`src/rtl/rst_seq_pkg.sv`:
```
// Shared types and helpers for the board reset sequencer.
// Holds the FSM state encoding and the counter-width function.
package rst_seq_pkg;

  typedef enum logic [1:0] {
    S_HOLD = 2'd0,
    S_POR  = 2'd1,
    S_STEP = 2'd2,
    S_RUN  = 2'd3
  } state_t;

  function automatic int cnt_width(
    input int a,
    input int b,
    input int c
  );
    int m;
    m = a;
    if (b > m) m = b;
    if (c > m) m = c;
    return $clog2(m) + 1;
  endfunction

endpackage

```
`src/rtl/lock_sync_filter.sv`:
```
// 2-flop sync of each PLL lock flag, AND-reduced into lock_ok.
// Ports: clk, rst_n, pll_locked[LOCKS] in; lock_ok out. Macro: RST_SEQ_LOCK_FILT_EN.
module lock_sync_filter
  import rst_seq_pkg::*;
#(
  parameter int LOCKS = 2
`ifdef RST_SEQ_LOCK_FILT_EN
  ,
  parameter int LOCK_FILT = 64
`endif
) (
  input  logic             clk,
  input  logic             rst_n,
  input  logic [LOCKS-1:0] pll_locked,
  output logic             lock_ok
);

  logic [LOCKS-1:0] sync1;
  logic [LOCKS-1:0] sync2;
  logic             all_lk;

  always_ff @(posedge clk or negedge rst_n) begin
    if (!rst_n) begin
      sync1 <= '0;
      sync2 <= '0;
    end else begin
      sync1 <= pll_locked;
      sync2 <= sync1;
    end
  end

  assign all_lk = &sync2;

`ifdef RST_SEQ_LOCK_FILT_EN
  localparam int FW = cnt_width(LOCK_FILT, 1, 1);
  localparam logic [FW-1:0] F_END = FW'(LOCK_FILT - 1);

  logic [FW-1:0] fcnt;

  // Saturates at F_END; lock_ok stays high until the AND drops.
  always_ff @(posedge clk or negedge rst_n) begin
    if (!rst_n) begin
      fcnt    <= '0;
      lock_ok <= 1'b0;
    end else if (!all_lk) begin
      fcnt    <= '0;
      lock_ok <= 1'b0;
    end else if (fcnt == F_END) begin
      lock_ok <= 1'b1;
    end else begin
      fcnt <= fcnt + 1'b1;
    end
  end
`else
  assign lock_ok = all_lk;
`endif

endmodule

```
`src/rtl/reset_sequencer.sv`:
```
// Power-on reset sequencer: holds, delays, then releases channels in order.
// Ports: clk, rst_n, pll_locked, soft_rst_req in; rst_out_n, all_ready, busy out.
// Macro RST_SEQ_LOCK_FILT_EN adds a LOCK_FILT-cycle lock stability filter.
module reset_sequencer
  import rst_seq_pkg::*;
#(
  parameter int CHANNELS   = 4,
  parameter int LOCKS      = 2,
  parameter int MIN_HOLD   = 16,
  parameter int POR_DELAY  = 1000,
  parameter int STEP_DELAY = 100,
  parameter int LOCK_FILT  = 64
) (
  input  logic                clk,
  input  logic                rst_n,
  input  logic [LOCKS-1:0]    pll_locked,
  input  logic                soft_rst_req,
  output logic [CHANNELS-1:0] rst_out_n,
  output logic                all_ready,
  output logic                busy
);

  localparam int CW = cnt_width(MIN_HOLD, POR_DELAY, STEP_DELAY);
  localparam int XW = (CHANNELS > 1) ? $clog2(CHANNELS) : 1;
  localparam logic [CW-1:0] H_END = CW'(MIN_HOLD - 1);
  localparam logic [CW-1:0] P_END = CW'(POR_DELAY - 1);
  localparam logic [CW-1:0] S_END = CW'(STEP_DELAY - 1);
  localparam logic [XW-1:0] LAST  = XW'(CHANNELS - 1);

  if (CHANNELS < 1 || CHANNELS > 16 || LOCKS < 1 || LOCKS > 8 ||
      MIN_HOLD < 1 || POR_DELAY < 1 || STEP_DELAY < 1 ||
      LOCK_FILT < 1) begin : g_bad_cfg
    $error("reset_sequencer: parameter out of range");
  end

  logic lock_ok;
  logic abort;

  lock_sync_filter #(
    .LOCKS(LOCKS)
`ifdef RST_SEQ_LOCK_FILT_EN
    ,
    .LOCK_FILT(LOCK_FILT)
`endif
  ) u_lock (
    .clk       (clk),
    .rst_n     (rst_n),
    .pll_locked(pll_locked),
    .lock_ok   (lock_ok)
  );

  state_t              state, nxt;
  logic [CW-1:0]       cnt, cnt_n;
  logic [XW-1:0]       ch, ch_n;
  logic [CHANNELS-1:0] rst_d;
  logic                ready_d;
  logic                busy_d;

  assign abort = !lock_ok || soft_rst_req;

  always_ff @(posedge clk or negedge rst_n) begin
    if (!rst_n) begin
      state     <= S_HOLD;
      cnt       <= '0;
      ch        <= '0;
      rst_out_n <= '0;
      all_ready <= 1'b0;
      busy      <= 1'b1;
    end else begin
      state     <= nxt;
      cnt       <= cnt_n;
      ch        <= ch_n;
      rst_out_n <= rst_d;
      all_ready <= ready_d;
      busy      <= busy_d;
    end
  end

  always_comb begin
    nxt     = state;
    cnt_n   = cnt;
    ch_n    = ch;
    rst_d   = rst_out_n;
    ready_d = 1'b0;
    busy_d  = 1'b1;
    unique case (state)
      S_HOLD: begin
        rst_d = '0;
        ch_n  = '0;
        // Any unlocked or soft-reset cycle restarts the hold count.
        if (abort) begin
          cnt_n = '0;
        end else if (cnt == H_END) begin
          nxt   = S_POR;
          cnt_n = '0;
        end else begin
          cnt_n = cnt + 1'b1;
        end
      end
      S_POR: begin
        if (cnt == P_END) begin
          nxt      = S_STEP;
          cnt_n    = '0;
          ch_n     = '0;
          rst_d[0] = 1'b1;
        end else begin
          cnt_n = cnt + 1'b1;
        end
      end
      S_STEP: begin
        if (cnt == S_END) begin
          cnt_n = '0;
          if (ch == LAST) begin
            nxt     = S_RUN;
            ready_d = 1'b1;
            busy_d  = 1'b0;
          end else begin
            ch_n = ch + 1'b1;
            for (int i = 1; i < CHANNELS; i++) begin
              if (XW'(i) == ch + 1'b1) rst_d[i] = 1'b1;
            end
          end
        end else begin
          cnt_n = cnt + 1'b1;
        end
      end
      S_RUN: begin
        ready_d = 1'b1;
        busy_d  = 1'b0;
      end
      default: nxt = S_HOLD;
    endcase
    // Re-assert every channel together on lock loss or soft reset.
    if (abort && state != S_HOLD) begin
      nxt     = S_HOLD;
      cnt_n   = '0;
      ch_n    = '0;
      rst_d   = '0;
      ready_d = 1'b0;
      busy_d  = 1'b1;
    end
  end

endmodule

```
`config.mk`:
```
export PLATFORM = ihp-sg13g2
export DESIGN_NAME = reset_sequencer
export DESIGN_NICKNAME = d
export VERILOG_FILES = /design/src/rtl/rst_seq_pkg.sv /design/src/rtl/lock_sync_filter.sv /design/src/rtl/reset_sequencer.sv
export SDC_FILE = /design/constraint.sdc
export NUM_CORES = 1
export LEC_CHECK = 0
export ABC_CLOCK_PERIOD_IN_PS = 1100
export BUFFER_PORTS_ARGS = -buffer_cell sg13g2_buf_4
export CORE_UTILIZATION = 30
export DETAILED_ROUTE_END_ITERATION = 12
export GPL_ROUTABILITY_DRIVEN = 0
export HOLD_SLACK_MARGIN = 0.06
export SLEW_MARGIN = 20
export SYNTH_ARGS = -nofsm -noshare
export SYNTH_HDL_FRONTEND = slang
export SYNTH_HIERARCHICAL = 1
export SYNTH_SLANG_ARGS = --single-unit
```
`constraint.sdc`:
```
create_clock -name clk -period 1.1 [get_ports clk]
set_clock_uncertainty 0.1 [all_clocks]
set_input_delay 0.055 -clock clk [delete_from_list [all_inputs] [get_ports clk]]
set_output_delay 0.055 -clock clk [all_outputs]
set_load 0.02 [all_outputs]
```
==> run summary, run 1 <==
Outcome -> finished with violations
Failing checks -> setup timing
Pleak -> 271 nW
CP bufs+invs -> 1
Period utilization -> 110%
CTS tree -> built
RSZ-0062 raised after global routing -> true
Cells after Synth -> 133
Root Driver -> buf_4
Top FF cell, synth -> dfrbpq_1
Metal2 usage -> 10.1%
I/O Pins -> 11
Total of max-cap violations -> 0
CP delay by family, top -> simple AND/OR/NAND/NOR gates
Tot GR Track Use -> 4.12%
Tap cells -> 0
Starting Density -> 31.8%
Routed WL -> 4.51 mm
Clock Latency Late Sink -> 0.20 ns
Xor/xnor share of the synthesized area -> 1.26%
Hpwl dp -> 3.10 mm
Worst-path clk slew -> 0.05 ns
Mux contribution to synthesized area -> 0.789%
Wirelength per Cell -> 22.2 um
Mean Syn Cell Area -> 17.3 um^2
Commonest non-fill, non-tap cell in the layout -> buf_1
Fraction of layout cells with a size suffix above 1 -> 22.7%
Drt pass-1 iters -> 4
Fin. Hold Viols -> 0
Antenna Cells -> 0
Total grt overflow -> 0
Largest net degree at the start of global routing -> 9
Grt Metal3 use -> 6.59%
Commonest cells after routing, fill and taps aside -> 41 x buf_1, 21 x dfrbpq_1, 18 x buf_4
Iter 0 DRT Violations -> 95
Required @ worst endpoint -> 1.07 ns
CP startpoint kind -> register
Total core area -> 0.00722 mm^2
Worst-Margin Slew -> 0.226 ns
Vias after detailed routing -> 1252
First-pass GRT wire length -> 7.22 mm
Die height -> 123 um
Syn. warnings -> 4
DRC -> 0
Simple-Gate Fraction of Synth Area -> 28.6%
Via/cell ratio -> 6.17
H-tree depth -> 2
VDD IR max -> 4.56 mV
Routing usage on Metal4 -> 0.246%
Hold crit path type -> register to register
Fmax -> 0.825 GHz
Register area share after synthesis -> 53.3%
Worst path cell trace -> nand4_1 > buf_4 > or4_1 > or4_1 > a21oi_2
Area Overhead vs Synth -> 32.5%
Most common cell on crit path -> or4_1
Post-layout min period -> 1.21 ns
IO Port Bufs -> 10
Number of synthesized register bits -> 25
Final count of negative-setup-slack endpoints -> 17
Critical path peak fanout -> 4
Pre-CTS WS -> -0.0630 ns
Fin. max-slew vios -> 0
Synthesized area -> 0.00230 mm^2
Mapped Nets -> 138
Die ar. -> 0.0150 mm^2
Die width -> 123 um
FP Rows -> 22
Nets@finish -> 207
Placed insts -> 176
Slowest CP cell -> or4_1
CTS sink count -> 25
Kind of critical path -> register to register
Worst EP arrival -> 1.18 ns
Unique masters post-synth -> 27
TritonCTS buffer count -> 5
Vias in the first global route -> 1239
Rel. slew slack -> 91.0%
Slowest stage delay, CP -> 0.25 ns
Complex-gate fraction of the synthesized area -> 12.8%
Clock Tree Buf Depth -> 2
Largest family of logic cells by synthesized area -> simple AND/OR/NAND/NOR gates
Setup slack after layout -> -0.113 ns
GR peak layer -> Metal2
Max-fanout violation count -> 0
Finished Layout Cells -> 203
DRT antenna net count -> 0
Pwr per Cell Area -> 544 mW/mm^2
Critical path capture point type -> register
# fillers -> 465
Initial antenna violation count -> 0
Final Core Density -> 42.2%
worst paths after layout:
path	from	endpoint	slack, ns	depth (start not counted)
min	u_lock/sync1[1]	u_lock/sync2[1]	0.1	0
min reg2reg	u_lock/sync1[1]	u_lock/sync2[1]	0.1	0
max reg2reg	cnt[0]	rst_out_n[1]	-0.11	5
max in group asynchronous	rst_n	u_lock/sync1[1]	0.27	3
max	cnt[0]	rst_out_n[1]	-0.11	5
min in group asynchronous	rst_n	ch[1]	0.34	2
where the power goes:
part	switching (mW)	internal, mW
clock	0.200	0.176
combinational	0.0256	0.0237
sequential	0.00166	1.23
total	0.228	1.43
state kept, by name (all words and copies together), names as in the netlist:
register	flops
all_ready	1
state	2
ch	2
busy	1
rst_out_n	4
u_lock/sync1	2
u_lock/sync2	2
cnt	11
cells in the mapped netlist (3+ instances only):
cell type | number | area share, %
a21oi_1 | 17 | 6.7
and2_1 | 4 | 1.6
buf_2 | 3 | 1.2
dfrbpq_1 | 25 | 53
inv_1 | 9 | 2.1
nand2_1 | 6 | 1.9
nand3_1 | 6 | 2.4
nand3b_1 | 3 | 1.7
nand4_1 | 7 | 3.3
nor2_1 | 10 | 3.2
nor4_1 | 3 | 1.4
o21ai_1 | 11 | 4.3
or3_1 | 5 | 2.8
or4_1 | 7 | 4.4
metrics by stage:
stage | cell area, um^2 | hold slack (ns) | TNS (ns) | total power [mW]
2_1_floorplan | 2300 | -0.0128 | 0 | 1.26
3_3_place_gp | 2700 | 0.0477 | -0.224 | 1.29
3_5_place_dp | 2700 | 0.0475 | -0.506 | 1.29
4_1_cts | 2900 | 0.0922 | -0.397 | 1.67
5_1_grt | 3050 | 0.100 | -2.41 | 1.71
6_report | 3050 | 0.0972 | -1.33 | 1.66
routing by layer:
| metal | share of wire [%] | wire length (um) |
|---|---|---|
| Metal2 | 52 | 2350 |
| Metal3 | 42 | 1880 |
| Metal4 | 5.8 | 261 |
| Metal5 | 0.38 | 17 |
logic make-up after synthesis:
family / Yosys count
mux: 1
compound gates: 31
flops: 25
simple gates: 62
xor+xnor: 2
buf+inv: 12
layout make-up:
class / instances / area, um^2 / share of cell area [%]
Clock buffer: 5 / 72.6 / 2.38
Clock inverter: 3 / 16.3 / 0.536
Inverter: 9 / 49.0 / 1.61
Multi-Input combinational cell: 96 / 1070 / 35.1
Sequential cell: 25 / 1230 / 40.4
Timing Repair Buffer: 65 / 608 / 20.0
repair_timing:
item,4_1_cts,5_1_grt
endpoints found under the hold margin,6,0
pin swaps,12,15
setup buffers,3,14
setup endpoints to repair,18,19
gates resized for setup,10,9
hold buffers,3,0
gates cloned,0,0
Note: power is estimated with default switching activity, not from simulation.
==> inputs of run 2 (changes only) <==
--- a/config.mk
+++ b/config.mk
@@ -7,10 +7,12 @@
 export LEC_CHECK = 0
 export ABC_CLOCK_PERIOD_IN_PS = 1100
 export BUFFER_PORTS_ARGS = -buffer_cell sg13g2_buf_4
+export CORE_MARGIN = 22
 export CORE_UTILIZATION = 30
 export DETAILED_ROUTE_END_ITERATION = 12
 export GPL_ROUTABILITY_DRIVEN = 0
 export HOLD_SLACK_MARGIN = 0.06
+export SKIP_LAST_GASP = 1
 export SLEW_MARGIN = 20
 export SYNTH_ARGS = -nofsm -noshare
 export SYNTH_HDL_FRONTEND = slang
==> run summary, run 2 (synthesized netlist as in run 1, its figures left out) <==
Outcome -> finished with violations
Failing checks -> setup timing
Pleak -> 280 nW
H-tree depth -> 2
Antenna Cells -> 0
Slowest CP cell -> or4_1
Root Driver -> buf_4
Period utilization -> 107%
Post-layout min period -> 1.18 ns
Max FFs per register -> 11
Critical path peak fanout -> 4
Commonest non-fill, non-tap cell in the layout -> buf_1
Biggest register -> cnt
Max-fanout violation count -> 0
Clock Latency Late Sink -> 0.19 ns
Commonest cells after routing, fill and taps aside -> 30 x buf_1, 18 x dfrbpq_1, 18 x buf_4
Required @ worst endpoint -> 1.07 ns
Clock Tree Buf Depth -> 2
Nets@finish -> 198
Worst-Margin Slew -> 0.216 ns
Worst EP arrival -> 1.14 ns
RSZ-0062 raised after global routing -> true
Final count of negative-setup-slack endpoints -> 14
Finished Layout Cells -> 194
Critical path capture point type -> register
Largest regs -> cnt x11, rst_out_n x4
Logic pwr share -> 3.1%
Die height -> 132 um
Die width -> 132 um
First-pass GRT wire length -> 7.53 mm
Wirelength per Cell -> 23.6 um
I/O Pins -> 11
Drt pass-1 iters -> 4
Total power -> 1.66 mW
Tap cells -> 0
Worst-path clk slew -> 0.05 ns
Switch Pwr -> 0.223 mW
IO Port Bufs -> 10
Slowest stage delay, CP -> 0.24 ns
Die ar. -> 0.0173 mm^2
TritonCTS buffer count -> 5
Vias in the first global route -> 1257
WL Metal4 -> 246 um
CP delay by family, top -> simple AND/OR/NAND/NOR gates
Total of max-cap violations -> 0
Hold Slack -> 0.101 ns
CTS sink count -> 25
Pre-CTS WS -> -0.0803 ns
VDD IR max -> 4.17 mV
DP Area -> 0.00272 mm^2
Total grt overflow -> 0
CP startpoint kind -> register
Fraction of layout cells with a size suffix above 1 -> 25.3%
Rel. slew slack -> 91.4%
Fin. Hold Viols -> 0
Reg power frac -> 74.4%
Metal3 Wirelength -> 1.87 mm
FP Rows -> 22
Most common cell on crit path -> or4_1
Initial antenna violation count -> 0
Setup slack after layout -> -0.0757 ns
Vias after detailed routing -> 1202
Hold crit path type -> register to register
P_int -> 1.43 mW
Fin. max-slew vios -> 0
Routed WL -> 4.57 mm
Clock power frac -> 22.5%
Total core area -> 0.00726 mm^2
CTS tree -> built
Metal2 Wirelength -> 2.46 mm
Tot GR Track Use -> 3.83%
Design area -> 0.00302 mm^2
Via/cell ratio -> 6.20
Iter 0 DRT Violations -> 72
Pwr per Cell Area -> 549 mW/mm^2
Kind of critical path -> register to register
Area Overhead vs Synth -> 31.2%
DRC -> 0
Placed insts -> 175
CP bufs+invs -> 0
Fmax -> 0.851 GHz
Worst path cell trace -> or4_1 > or4_1 > or4_1 > a21oi_2
Starting Density -> 31.6%
DRT antenna net count -> 0
Largest net degree at the start of global routing -> 9
Sw frac -> 13.4%
Hpwl dp -> 3.49 mm
==> run 2: cell count changes in the layout (fill, tap and decap cells not counted), moves of 2 or more <==
cell | before | now
buf_1 | 41 | 30
dfrbpq_1 | 21 | 18
dfrbpq_2 | 4 | 7
buf_8 | 0 | 2
==> run 2: cell type report <==
cell class	count	area, um^2
Fill cell	448	4250
Sequential cell	25	1240
Multi-Input combinational cell	96	1060
Timing Repair Buffer	56	582
Clock buffer	5	72.6
Inverter	9	49.0
Clock inverter	3	16.3
==> run 2: layer usage <==
metal / track usage, % / part of all wire, % / vias up
Metal5: 0 / 0 / -
Metal4: 0.107 / 5.4 / 0
Metal3: 5.86 / 41 / 38
Metal2: 9.83 / 54 / 535
Metal1: - / - / 629
==> run 2: per-stage QoR <==
stage / utilization, % / TNS [ns]
CTS: 40.5 / -0.522
finish: 41.5 / -0.637
global route: 41.5 / -1.59
detailed placement: 37.4 / -0.624
global placement: 37.4 / -0.0520
floorplan: - / 0
==> run 2: worst reg2reg max path: stages (launching register included) <==
cell and delay [ns]:
dfrbpq_2 0.21, or4_1 0.23, or4_1 0.24, or4_1 0.21, a21oi_2 0.06
==> run 2: final timing paths <==
path | start | to | slack (ns) | cells after the start
worst min register to register | u_lock/sync1[0] | u_lock/sync2[0] | 0.10 | 0
worst max register to register | cnt[7] | rst_out_n[3] | -0.08 | 4
max in group asynchronous | rst_n | busy | 0.29 | 3
worst max-delay path | cnt[7] | rst_out_n[3] | -0.08 | 4
worst min-delay path | u_lock/sync1[0] | u_lock/sync2[0] | 0.10 | 0
min in group asynchronous | rst_n | cnt[6] | 0.32 | 2
==> run 2: timing repair <==
item,4_1_cts,5_1_grt
setup buffers,5,4
resized for setup,7,13
endpoints found under the setup margin,16,19
hold buffers,4,0
pin swaps,11,12
endpoints found under the hold margin,7,0
==> run 2: power groups by stage <==
| stage | Clock, mW | Combinational (mW) | Sequential, mW |
|---|---|---|---|
| global placement | 0 | 0.0420 | 1.25 |
| finish | 0.372 | 0.0516 | 1.23 |
| global route | 0.426 | 0.0555 | 1.23 |
| CTS | 0.386 | 0.0519 | 1.23 |
| detailed placement | 0 | 0.0430 | 1.25 |
| floorplan | 0 | 0.00939 | 1.25 |
